### src/rtl/mem_arbiter.sv
// Purpose : round-robin arbiter sharing one line-wide memory port between the I-cache (port 0) and D-cache (port 1).
// Latency : a request sampled at edge N drives mem_enable_o after edge N; the ack is forwarded combinationally in the mem_ack_i cycle.
// Backpr. : one transaction in flight; the loser holds its enable until granted; at least one IDLE cycle separates transactions.
//
// Ports:
//   clk_i, rst_i                 clock (rising edge), asynchronous active-low reset
//   pX_enable_i/write_i/addr_i/data_i   requester X line request (enable held until pX_ack_o)
//   pX_data_o, pX_ack_o          read data and 1-cycle done pulse to requester X
//   mem_enable_o/write_o/addr_o/data_o  registered request to memory, held until mem_ack_i
//   mem_data_i, mem_ack_i        memory read data and done pulse
//   err_o                        sticky flag: a grant waited TIMEOUT_CYC cycles without mem_ack_i
module mem_arbiter #(
    parameter int ADDR_W      = 32,
    parameter int LINE_W      = 256,
    parameter int TIMEOUT_CYC = 64
) (
    input  logic              clk_i,
    input  logic              rst_i,

    input  logic              p0_enable_i,
    input  logic              p0_write_i,
    input  logic [ADDR_W-1:0] p0_addr_i,
    input  logic [LINE_W-1:0] p0_data_i,
    output logic [LINE_W-1:0] p0_data_o,
    output logic              p0_ack_o,

    input  logic              p1_enable_i,
    input  logic              p1_write_i,
    input  logic [ADDR_W-1:0] p1_addr_i,
    input  logic [LINE_W-1:0] p1_data_i,
    output logic [LINE_W-1:0] p1_data_o,
    output logic              p1_ack_o,

    output logic              mem_enable_o,
    output logic              mem_write_o,
    output logic [ADDR_W-1:0] mem_addr_o,
    output logic [LINE_W-1:0] mem_data_o,
    input  logic [LINE_W-1:0] mem_data_i,
    input  logic              mem_ack_i,

    output logic              err_o
);

    localparam int               CNT_W   = $clog2(TIMEOUT_CYC + 1);
    localparam logic [CNT_W-1:0] CNT_MAX = CNT_W'(TIMEOUT_CYC);

    typedef enum logic [1:0] {
        IDLE   = 2'd0,
        GRANT0 = 2'd1,
        GRANT1 = 2'd2
    } state_t;

    state_t            state;
    logic              last_grant;  // port served most recently; the other port wins a tie
    logic              aborted;     // granted requester dropped enable; its ack is withheld
    logic [CNT_W-1:0]  cnt;
    logic              cur_enable;

    always_comb begin
        cur_enable = (state == GRANT1) ? p1_enable_i : p0_enable_i;
    end

    // The enable term also covers a drop in the very cycle the memory acks.
    assign p0_ack_o  = (state == GRANT0) && mem_ack_i && p0_enable_i && !aborted;
    assign p1_ack_o  = (state == GRANT1) && mem_ack_i && p1_enable_i && !aborted;
    assign p0_data_o = mem_data_i;
    assign p1_data_o = mem_data_i;

    always_ff @(posedge clk_i or negedge rst_i) begin
        if (!rst_i) begin
            state        <= IDLE;
            last_grant   <= 1'b1;
            aborted      <= 1'b0;
            cnt          <= '0;
            err_o        <= 1'b0;
            mem_enable_o <= 1'b0;
            mem_write_o  <= 1'b0;
            mem_addr_o   <= '0;
            mem_data_o   <= '0;
        end else begin
            case (state)
                IDLE: begin
                    aborted <= 1'b0;
                    // Port 0 wins when alone, or on a tie when port 1 was served last.
                    if (p0_enable_i && (!p1_enable_i || last_grant)) begin
                        state        <= GRANT0;
                        last_grant   <= 1'b0;
                        cnt          <= '0;
                        mem_enable_o <= 1'b1;
                        mem_write_o  <= p0_write_i;
                        mem_addr_o   <= p0_addr_i;
                        mem_data_o   <= p0_data_i;
                    end else if (p1_enable_i) begin
                        state        <= GRANT1;
                        last_grant   <= 1'b1;
                        cnt          <= '0;
                        mem_enable_o <= 1'b1;
                        mem_write_o  <= p1_write_i;
                        mem_addr_o   <= p1_addr_i;
                        mem_data_o   <= p1_data_i;
                    end
                end
                GRANT0, GRANT1: begin
                    if (mem_ack_i) begin
                        state        <= IDLE;
                        aborted      <= 1'b0;
                        mem_enable_o <= 1'b0;
                        mem_write_o  <= 1'b0;
                    end else begin
                        if (!cur_enable) begin
                            aborted <= 1'b1;
                        end
                        if (cnt != CNT_MAX) begin
                            cnt <= cnt + 1'b1;
                        end
                        // Flag on the edge where the count reaches the limit; never cleared here.
                        if (cnt == CNT_MAX - 1'b1) begin
                            err_o <= 1'b1;
                        end
                    end
                end
                default: begin
                    state        <= IDLE;
                    mem_enable_o <= 1'b0;
                    mem_write_o  <= 1'b0;
                end
            endcase
        end
    end

endmodule

### config.mk
export PLATFORM = asap7
export DESIGN_NAME = mem_arbiter
export DESIGN_NICKNAME = d
export VERILOG_FILES = /design/src/rtl/mem_arbiter.sv
export SDC_FILE = /design/constraint.sdc
export NUM_CORES = 1
export LEC_CHECK = 0
export BUFFER_PORTS_ARGS = -buffer_cell BUFx3_ASAP7_75t_R
export CORE_AREA = 1 1 55.8 56
export CORNER = BC
export DETAILED_ROUTE_END_ITERATION = 12
export DIE_AREA = 0 0 56.8 57
export HOLD_SLACK_MARGIN = 3.0
export SETUP_SLACK_MARGIN = 10.0
export SYNTH_ARGS = -nofsm -noshare
export SYNTH_HDL_FRONTEND = slang
export SYNTH_SLANG_ARGS = --single-unit
### constraint.sdc
# times in ps, capacitances in fF
create_clock -name clk_i -period 216 [get_ports clk_i]
set_input_delay 21.6 -clock clk_i [delete_from_list [all_inputs] [get_ports clk_i]]
set_output_delay 21.6 -clock clk_i [all_outputs]
set_load 3 [all_outputs]
[After elaboration in Yosys (flattened, before gate mapping)]
Index checks and enable logic that the tools add are counted.
Cells by class
  add/sub/neg operators: 1
  muxes and demuxes: 25
  eq/ne operators: 9
  reductions and logical operators: 19
  bitwise gates (word level): 1
Operators by type and width (number)
  $mux 256: 2
  $mux 32: 2
  $mux 7: 4
  $pmux 7 s2: 1
  $mux 1: 9
  $add 7x1->7 const B: 1
  $eq 7x6->1 const B: 1
  $logic_and 1x1->1: 7
  $ne 7x7->1 const B: 1
  $mux 2: 3
  $ne 2x2->1 const B: 3
  $ne 3x3->1 const B: 2
  $pmux 1 s2: 3
  $reduce_and 2->1: 3
  $pmux 2 s2: 1
  $reduce_and 4->1: 1
  $reduce_bool 2->1: 2
  $reduce_and 3->1: 1
  $eq 2x1->1 const B: 1
  $eq 2x2->1 const B: 1
  $logic_not 1->1: 2
  $logic_not 2->1: 1
  $reduce_or 2->1: 1
  $logic_or 1x1->1: 1
  $not 1->1: 1
Storage, ports and cells
  bits in registers: 302

[Depth between registers and ports, before layout]
Gate-level depths: netlist of run 1.
  depth in word-level cells: 5
  depth in mapped cells: 7
  gate-level depth less buffers: 4

[Worst setup path after synthesis of run 1]
OpenSTA, ideal clock, no wires.
  path kind: reg-to-reg
  start: register state[1]
  end: register mem_data_o[114]
  library setup time: 5.9 ps
  arrival time: 179.8 ps
  path slack: 30.3 ps
  stages on the path, launching flop included: 8
  period minus slack after synthesis: 185.7 ps
  path through: DFFASRHQNx1 BUFx4f AND2x4 OA211x2 BUFx6f BUFx6f BUFx6f AO222x2
Between the ends
  longest elaborated chain between the ends: 2
Ends and longest elaborated chain
  start: declaration: line 53  | state_t state;
  start signal: assignment: line 71  | state <= IDLE;
  start signal: assignment: line 86  | state <= GRANT0;
  start signal: assignment: line 94  | state <= GRANT1;
  $logic_not 2->1: line 81  | case (state)
  $reduce_and 2->1 (no source line)
  end signal: assignment: line 92  | mem_data_o <= p0_data_i;
  end signal: assignment: line 100  | mem_data_o <= p1_data_i;
  end: declaration: line 37  | output logic [LINE_W-1:0] mem_data_o,
Every way passes these cells.
A chain may end at the register's enable or synchronous reset.

[Worst setup path after layout of run 1]
  start: register state[0]
  end: register mem_data_o[80]
The elaborated chain is that of the path after synthesis.

==> results of run 1 <==
## worst paths after layout
path	startpoint	end	slack, ps	cells past startpoint
min in group asynchronous	rst_i	mem_data_o[88]$_DFFE_PN0P_	22	6
max in group asynchronous	rst_i	mem_data_o[24]$_DFFE_PN0P_	110	6
worst max register to register	state[0]$_DFFE_PN0P_	mem_data_o[80]$_DFFE_PN0P_	-22	8
worst min register to register	last_grant$_DFFE_PN1P_	last_grant$_DFFE_PN1P_	45	1
worst max-delay path	state[0]$_DFFE_PN0P_	mem_data_o[80]$_DFFE_PN0P_	-22	8
worst min-delay path	p0_data_i[178]	mem_data_o[178]$_DFFE_PN0P_	-12	4
## power by group through the flow
stage,combinational (mW),sequential (mW),clock (mW)
2_1_floorplan,4.93,3.93,0
3_3_place_gp,7.16,3.96,0
3_5_place_dp,7.20,3.97,0
4_1_cts,7.97,3.92,2.36
5_1_grt,9.47,3.96,2.43
6_report,9.20,3.93,2.32
## layer usage
metal / track usage / vias up / part of all wire
M1: - / 8768 / -
M2: 0.0907 / 13900 / 0.25
M3: 0.0783 / 2974 / 0.31
M4: 0.0963 / 1389 / 0.24
M5: 0.0866 / 236 / 0.17
M6: 0.0154 / 66 / 0.022
M7: 0.00324 / - / 0.0067
## synthesized netlist by cell type, types with 3 or more instances
cell type	instances	area, sq um
AND5x1	3	0.350
AO21x1	5	0.437
AO222x2	289	50.6
AOI21x1	3	0.350
BUFx2	601	43.8
BUFx6f	12	1.75
DFFASRHQNx1	302	114
INVx1	303	13.3
NAND2x1	3	0.262
OA211x2	3	0.350
OAI21x1	5	0.583
OR3x1	6	0.525
## registers in the layout (all words and copies together), names as in the netlist
| signal | cells |
|---|---|
| err_o | 1 |
| aborted | 1 |
| mem_addr_o | 32 |
| state | 2 |
| mem_enable_o | 1 |
| mem_write_o | 1 |
| last_grant | 1 |
| mem_data_o | 256 |
| cnt | 7 |
## worst max-delay path: cells and delay by family (launching register included)
| family | cells | cell delay (ps) |
|---|---|---|
| buffers and inverters | 5 | 85 |
| flip-flops | 1 | 44 |
| AO/OA/AOI/OAI | 2 | 61 |
| AND/OR/NAND/NOR | 1 | 15 |
## final cells by class
type / instances / area (sq um)
Tap cell: 611 / 17.8
Inverter: 303 / 13.3
Clock inverter: 6 / 1.34
Tie cell: 302 / 13.2
Fill cell: 11000 / 2570
Multi-Input combinational cell: 343 / 57.1
Sequential cell: 302 / 114
Timing Repair Buffer: 2326 / 201
Clock buffer: 29 / 10.1
## stage by stage
stage                     cell area, sq um  hold WS [ps]  worst slack (ps)  utilization
after floorplan                        243         -4.19              30.3            -
after CTS                              364         -55.1             -22.0        0.121
after global routing                   428         -21.0             -28.1        0.143
after global placement                 301          19.7             -11.6        0.100
after detailed placement               301          18.2             -10.8        0.100
final                                  428         -11.7             -22.1        0.143
## cell families after synthesis
| kind of cell | Yosys count |
|---|---|
| adders and majority gates | 1 |
| and+or+nand+nor | 25 |
| other | 1 |
| buffers and inverters | 918 |
| DFF | 302 |
| AOI/OAI and AO/OA | 314 |
| xor gates and xnor gates | 3 |
## what timing repair did
| item | in CTS | in global routing |
|---|---|---|
| setup endpoints to repair | 221 | 289 |
| resized for setup | 97 | 103 |
| gates cloned | 15 | 29 |
| hold endpoints to repair | 496 | 291 |
| pin swaps | 5 | 14 |
| setup buffers | 22 | 32 |
| hold buffers | 577 | 704 |
==> metrics.yaml, run 1 <==
ant_nets: 0
power_frac_comb: 0.596
insertion_delay_ps: 72
clk_path_buf_depth: 3
leakage_nw: 223
worstHoldPathType: "input pin to flop"
power_density_nw_per_um2: 36100
core_sq_um: 3000
yosysSeqAreaShare: 0.497
start_util: 0.0767
status: "finished, violations left"
grt_max_degree: 61
ys.flop_type: "DFFASRHQNx1"
die_h_um: 57
synth_compound_gate_area_share: 0.233
cp_slowest_cell: "DFFASRHQNx1"
grtUsageTotal: 0.0692
synthArstFlopShare: 1.00
path_max_fanout: 8
finalCritPeriodShare: 1.10
syn_avg_cell_area_sq_um: 0.147
cap_violations: 0
cp_common_cell: "BUFx12f"
setup_tns_ps: -3427
cp_cell_sequence: "BUFx3 > AND2x4 > OA211x2 > BUFx6f > BUFx16f > BUFx12f > BUFx12f > AO222x2"
synth_comb_area_leader: "buffers and inverters"
ys.warnings.count: 1
pwr-share-clk: 0.150
final_hold_viol_count: 282
die_w_um: 56.8
synth_fa_ha_area_frac: 0.000570
yosys.area_share.simple: 0.0104
relSlewSlack: 0.620
gr-total-overflow: 0
min_period_ps: 238
mostFrequentLayoutCells: "BUFx2 (1283), BUFx3 (923), DFFASRHQNx1 (302), TIEHIx1 (302), INVx1 (301)"
hold_slack_ps: -11.7
diodes: 0
drt_first_pass_iters: 4
ys_ff_latch: 302
area_delta_synth_final_pct: 86.0
seqPwrFrac: 0.254
fin_skew_ps: 9.52
die_area_sq_um: 3240
ir_worst_vdd_mv: 14.9
cts.sinks: 302
stdcell_count: 4222
row_count: 203
layout_commonest_cell: "BUFx2"
drt_iter0_markers: 664
m2_length_mm: 5.14
vias: 27300
max_freq_ghz: 4.20
drive_gt1_frac: 0.740
cts_max_level: 1
wl_mm: 20.3
grt_pass1_wl_mm: 23.6
drc: 0
crit_path_end_kind: "flop"
hpwl_mm: 17.1
p_total_mw: 15.5
critPathRequiredTime_ps: 276
worst_pin_slew_ps: 122
syn_inst: 1564
violations: "hold timing, setup timing"
p_int_mw: 10.1
numCtsBuffers: 20
critPathMaxStageDelay_ps: 44
final_nets: 4437
start_kind: "flop"
power_switching_mw: 5.39
ys_types: 30
io_buffers: 875
timing.final.ws_setup_ps: -22.1
rsz0062_at_grt: "yes"
slew_violations: 0
crit_type: "flop to flop"
synth_xor_area_frac: 0.00209
gp_congestion: 0.617
switching_share: 0.349
routedWlPerCell_um: 4.82
clk_pin_slew_ps: 18
syn_area_sq_um: 230
setup_viol: 287
grt_pass1_vias: 21000
cp.arrival_ps: 298
m4_length_mm: 4.84
wl_m3_mm: 6.25
root_buffer: "BUFx16f"
placed_cells: 2809
viasPerCell: 6.47
io_pins: 1644
cts_tree: "done"
Power figures use the tool's default switching activity.
==> run 2, diff against run 1 <==
--- a/config.mk
+++ b/config.mk
@@ -5,7 +5,7 @@
 export SDC_FILE = /design/constraint.sdc
 export NUM_CORES = 1
 export LEC_CHECK = 0
-export BUFFER_PORTS_ARGS = -buffer_cell BUFx3_ASAP7_75t_R
+export BUFFER_PORTS_ARGS = -buffer_cell BUFx4_ASAP7_75t_R
 export CORE_AREA = 1 1 55.8 56
 export CORNER = BC
 export DETAILED_ROUTE_END_ITERATION = 12
==> metrics.yaml, run 2 (same netlist as run 1, synthesis figures left out) <==
status: "finished, violations left"
violations: "hold timing, setup timing"
crit_path_end_kind: "flop"
dp_slack_ps: -21.7  # -10.9 ps
routedWlPerCell_um: 4.83  # +0.32%
diodes: 0  # unchanged
grtUsageTotal: 0.0700  # +0.000768
layout_commonest_cell: "BUFx2"
clk_path_buf_depth: 3  # unchanged
place_area_sq_um: 314  # +4.4%
power_density_nw_per_um2: 35200  # -2.5%
start_kind: "flop"
largest_register_ffs: 256  # unchanged
power_frac_comb: 0.605  # +0.009
slew_violations: 0  # unchanged
finalCritPeriodShare: 1.14  # +0.0353
cts_max_level: 1  # unchanged
ant_nets: 0  # unchanged
vias: 27500  # +0.80%
cp_cell_sequence: "BUFx3 > AND2x4 > OAI21x1 > BUFx10 > BUFx3 > AO222x2"
root_buffer: "BUFx16f"
m2_length_mm: 5.15  # +0.14%
gr-total-overflow: 0  # unchanged
core_sq_um: 3000  # unchanged
max_freq_ghz: 4.07  # -3.1%
regMostFlops: "mem_data_o"
critPathRequiredTime_ps: 278  # +2 ps
cts.sinks: 302  # unchanged
worst_pin_slew_ps: 163  # +41.6 ps
m4_length_mm: 4.96  # +2.4%
cp.arrival_ps: 308  # +10 ps
grt_pass1_vias: 21300  # +1.2%
drt_iter0_markers: 660  # -0.60%
hold_slack_ps: -8.10  # +3.64 ps
insertion_delay_ps: 73  # about the same
row_count: 203  # unchanged
path_max_fanout: 20  # +12
grt_max_degree: 39  # -36%
cp_slowest_cell: "DFFASRHQNx1"
design_area_sq_um: 440  # +2.8%
rsz0062_at_grt: "yes"
grt_pass1_wl_mm: 23.9  # +1.1%
fin_skew_ps: 10.9  # +1.41 ps
switching_share: 0.345  # -0.00403
wl_mm: 20.4  # +0.46%
pwr-share-clk: 0.141  # -0.009
die_h_um: 57  # unchanged
critPathMaxStageDelay_ps: 45  # about the same
leakage_nw: 230  # +3.3%
cap_violations: 0  # unchanged
hpwl_mm: 17.2  # +0.68%
final_hold_viol_count: 182  # -35%
die_area_sq_um: 3240  # unchanged
crit_type: "flop to flop"
mostFrequentLayoutCells: "BUFx2 (1288), BUFx4 (875), DFFASRHQNx1 (302), TIEHIx1 (302), INVx1 (301)"
viasPerCell: 6.51  # +0.66%
worstHoldPathType: "input pin to flop"
seqPwrFrac: 0.254  # about the same
gp_congestion: 0.609  # -1.2%
numCtsBuffers: 19  # -5.0%
cts_tree: "done"
start_util: 0.0767  # unchanged
power_switching_mw: 5.34  # -1.0%
reg_top3: "mem_data_o (256), mem_addr_o (32), cnt (7)"
drive_gt1_frac: 0.740  # about the same
min_period_ps: 246  # +7.62 ps
setup_tns_ps: -4764  # -1337 ps
p_int_mw: 10.1  # +0.78%
drt_first_pass_iters: 4  # unchanged
wl_m3_mm: 6.31  # +0.85%
cp_common_cell: "BUFx3"
relSlewSlack: 0.490  # -0.130
setup_viol: 277  # -3.5%
die_w_um: 56.8  # unchanged
io_pins: 1644  # unchanged
clk_pin_slew_ps: 20  # +3 ps
drc: 0  # unchanged
area_delta_synth_final_pct: 91.2
final_nets: 4443  # +0.14%
timing.final.ws_setup_ps: -29.7  # -7.62 ps
io_buffers: 875  # unchanged
ir_worst_vdd_mv: 15.3  # +3.2%
[run 2: cell count changes in the layout (fill, tap and decap cells not counted), moves of 4 or more]
cell / before / now
BUFx3: 923 / 44
BUFx4: 3 / 875
BUFx6f: 39 / 51
BUFx2: 1283 / 1288
BUFx8: 8 / 3
BUFx12f: 64 / 68
BUFx16f: 9 / 5
BUFx24: 20 / 16
INVx5: 0 / 4
[run 2: repair_timing]
action                                  in CTS  in global routing
endpoints found under the setup margin     225                293
pin swaps                                    3                 19
setup buffers                               35                 21
resized for setup                          161                 74
gates cloned                                27                 15
hold endpoints to repair                   599                291
hold buffers                               583                705
[run 2: worst paths after layout]
kind                                      start                          end  slack, ps  cells after the start
max                        state[1]$_DFFE_PN0P_  mem_data_o[231]$_DFFE_PN0P_        -30                      6
min                              p0_data_i[219]  mem_data_o[219]$_DFFE_PN0P_         -8                      4
max reg2reg                state[1]$_DFFE_PN0P_  mem_data_o[231]$_DFFE_PN0P_        -30                      6
min reg2reg                  cnt[6]$_DFFE_PN0P_           cnt[6]$_DFFE_PN0P_         46                      1
max in group asynchronous                 rst_i   mem_data_o[18]$_DFFE_PN0P_         86                      7
min in group asynchronous                 rst_i   mem_data_o[28]$_DFFE_PN0P_         27                      6
[run 2: critical path, delay by kind of cell, from the launching register on]
family / cells / cell delay, ps
AOI/OAI and AO/OA: 2 / 44
and+or+nand+nor: 1 / 14
DFF: 1 / 45
buffers and inverters: 3 / 79
[run 2: metal layers]
metal / global-route usage / part of all wire / vias up
M1: - / - / 8780
M2: 0.0944 / 0.25 / 14000
M3: 0.0783 / 0.31 / 2962
M4: 0.0970 / 0.24 / 1423
M5: 0.0864 / 0.17 / 282
M6: 0.0150 / 0.022 / 62
M7: 0.00329 / 0.0073 / -
[run 2: stage by stage]
stage / hold WS, ps / std cells / util / power, mW
3_5_place_dp: 19.7 / 2816 / 0.105 / 11.5
5_1_grt: -16.7 / 4228 / 0.147 / 15.9
6_report: -8.10 / 4228 / 0.147 / 15.5
2_1_floorplan: -4.19 / 1865 / - / 8.86
3_3_place_gp: 19.7 / 2816 / 0.105 / 11.5
4_1_cts: -51.8 / 3495 / 0.127 / 14.8
[run 2: layout make-up]
class	count	area, sq um
sequential	302	114
fill	11000	2560
clock buffer	24	8.95
clock inverter	10	1.52
multi-input combinational	343	57.2
inverter	303	13.4
timing repair buffer	2333	214
tap	611	17.8
tie	302	13.2
[run 2: power groups by stage]
| stage | logic, mW | clock network (mW) | registers [mW] |
|---|---|---|---|
| CTS | 8.64 | 2.21 | 3.92 |
| floorplan | 4.93 | 0 | 3.93 |
| finish | 9.37 | 2.18 | 3.93 |
| global placement | 7.50 | 0 | 3.96 |
| detailed placement | 7.55 | 0 | 3.97 |
| global route | 9.62 | 2.28 | 3.97 |
==> run 3, diff against run 2 <==
--- a/config.mk
+++ b/config.mk
@@ -11,6 +11,7 @@
 export DETAILED_ROUTE_END_ITERATION = 12
 export DIE_AREA = 0 0 56.8 57
 export HOLD_SLACK_MARGIN = 3.0
+export MAX_ROUTING_LAYER = M5
 export SETUP_SLACK_MARGIN = 10.0
 export SYNTH_ARGS = -nofsm -noshare
 export SYNTH_HDL_FRONTEND = slang
==> metrics.yaml, run 3 (same netlist as run 1, synthesis figures left out) <==
grtUsageTotal: 0.0918  # +0.0219
io_pins: 1644  # unchanged
die_w_um: 56.8  # unchanged
path_max_fanout: 23  # +15%
m4_length_mm: 5.20  # +4.8%
layout_commonest_cell: "BUFx2"
dp_slack_ps: -19.4  # +2.31 ps
place_area_sq_um: 316  # +0.40%
area_delta_synth_final_pct: 90.4
fin_util: 0.146  # -0.000612
cts_max_level: 1  # unchanged
relSlewSlack: 0.542  # +0.0523
max_freq_ghz: 4.08  # +0.28%
final_hold_viol_count: 186  # +2.2%
io_buffers: 875  # unchanged
grt_max_degree: 41  # +5.1%
row_count: 203  # unchanged
min_period_ps: 245  # -0.684 ps
start_util: 0.0767  # unchanged
largest_register_ffs: 256  # unchanged
cts.sinks: 302  # unchanged
fill_cells: 11000  # +0.47%
numCtsBuffers: 20  # +1
grt_pass1_wl_mm: 24.2  # +1.4%
hpwl_mm: 17.2  # about the same
start_kind: "flop"
worst_pin_slew_ps: 146  # -16.7 ps
design_area_sq_um: 438  # -0.42%
grt_pass1_vias: 21300  # +0.070%
ant_nets: 0  # unchanged
leakage_nw: 228  # -1.1%
power_density_nw_per_um2: 35400  # +0.72%
gr-total-overflow: 0  # unchanged
multi_input_area_sq_um: 57.2  # unchanged
cap_violations: 0  # unchanged
setup_viol: 224  # -19%
worstHoldPathType: "input pin to flop"
insertion_delay_ps: 69  # -4 ps
vias: 27600  # +0.24%
ff_latch_area_sq_um: 114  # unchanged
crit_path_end_kind: "flop"
die_h_um: 57  # unchanged
cts_tree: "done"
setup_tns_ps: -4680  # +83.9 ps
finalCritPeriodShare: 1.13  # -0.00317
drc: 0  # unchanged
core_sq_um: 3000  # unchanged
cp.arrival_ps: 305  # -3 ps
diodes: 0  # unchanged
reg_top3: "mem_data_o (256), mem_addr_o (32), cnt (7)"
final_nets: 4445  # +0.045%
violations: "hold timing, setup timing"
critPathRequiredTime_ps: 275  # -3 ps
mostFrequentLayoutCells: "BUFx2 (1294), BUFx4 (876), DFFASRHQNx1 (302), TIEHIx1 (302), INVx1 (301)"
wl_m3_mm: 6.42  # +1.8%
die_area_sq_um: 3240  # unchanged
rsz0062_at_grt: "yes"
hold_slack_ps: -10.0  # -1.90 ps
regMostFlops: "mem_data_o"
viasPerCell: 6.52  # +0.17%
drive_gt1_frac: 0.740  # about the same
root_buffer: "BUFx16f"
drt_first_pass_iters: 4  # unchanged
timing.final.ws_setup_ps: -29.1  # +0.684 ps
slew_violations: 0  # unchanged
fin_skew_ps: 7.27  # -3.66 ps
m2_length_mm: 5.39  # +4.8%
crit_type: "flop to flop"
clk_path_buf_depth: 3  # unchanged
ir_worst_vdd_mv: 16.6  # +8.0%
status: "finished, violations left"
gp_congestion: 0.689  # +13%
clk_pin_slew_ps: 15  # -5 ps
wl_mm: 20.6  # +0.64%
routedWlPerCell_um: 4.86  # +0.56%
drt_iter0_markers: 680  # +3.0%
[run 3: cell types whose count changed in the layout (fill, tap and decap cells not counted), sizes merged]
| cell | change |
|---|---|
| BUF | +2 |
| INV | +1 |
[run 3: per-layer routing]
layer / part of all wire / global-route usage / vias to the layer above
M1: - / - / 8785
M7: 0 / - / -
M4: 0.25 / 0.0989 / 1691
M6: 0 / - / 0
M5: 0.17 / 0.0858 / 0
M3: 0.31 / 0.0826 / 3101
M2: 0.26 / 0.102 / 14000
[run 3: final cells by class]
class / instances / area share
clock buffers: 25 / 0.0217
well taps: 611 / 0.0406
inverters: 303 / 0.0304
multi-input cells: 343 / 0.130
repair buffers: 2334 / 0.482
clock inverters: 11 / 0.00353
flip-flops and latches: 302 / 0.261
tie cells: 302 / 0.0301
[run 3: per-stage QoR]
stage | power, mW | instances
5_1_grt | 15.9 | 4231
3_3_place_gp | 11.5 | 2823
3_5_place_dp | 11.6 | 2823
4_1_cts | 14.9 | 3499
2_1_floorplan | 8.86 | 1865
6_report | 15.5 | 4231
[run 3: worst paths after layout]
kind / startpoint / to / slack, ps / cells after the start
setup / recovery: state[1]$_DFFE_PN0P_ / mem_data_o[73]$_DFFE_PN0P_ / -29 / 9
max in group asynchronous: rst_i / last_grant$_DFFE_PN1P_ / 80 / 7
min in group asynchronous: rst_i / mem_data_o[48]$_DFFE_PN0P_ / 23 / 6
setup reg to reg: state[1]$_DFFE_PN0P_ / mem_data_o[73]$_DFFE_PN0P_ / -29 / 9
hold / removal: p1_addr_i[8] / mem_addr_o[8]$_DFFE_PN0P_ / -10 / 4
hold reg to reg: cnt[6]$_DFFE_PN0P_ / cnt[6]$_DFFE_PN0P_ / 45 / 1
[run 3: worst max-delay path, cell delays in order, from the launching register on]
cell	delay, ps
DFFASRHQNx1	44
BUFx3	16
AND2x4	14
BUFx6f	12
OAI21x1	14
BUFx6f	18
BUFx12f	13
BUFx12f	23
BUFx12f	18
AO222x2	33
[run 3: repair_timing]
item	CTS	global route
pin swaps	7	16
hold endpoints to repair	563	290
setup buffers	32	25
gates cloned	23	10
endpoints found under the setup margin	254	298
hold buffers	585	707
resized for setup	120	65
[run 3: where the power goes]
part,internal (mW),leakage [nW],switching (mW),total (mW)
logic,5.21,183,4.11,9.32
registers,3.59,34.5,0.333,3.92
clock network,1.36,10.8,0.917,2.28
total,10.2,228,5.35,15.5
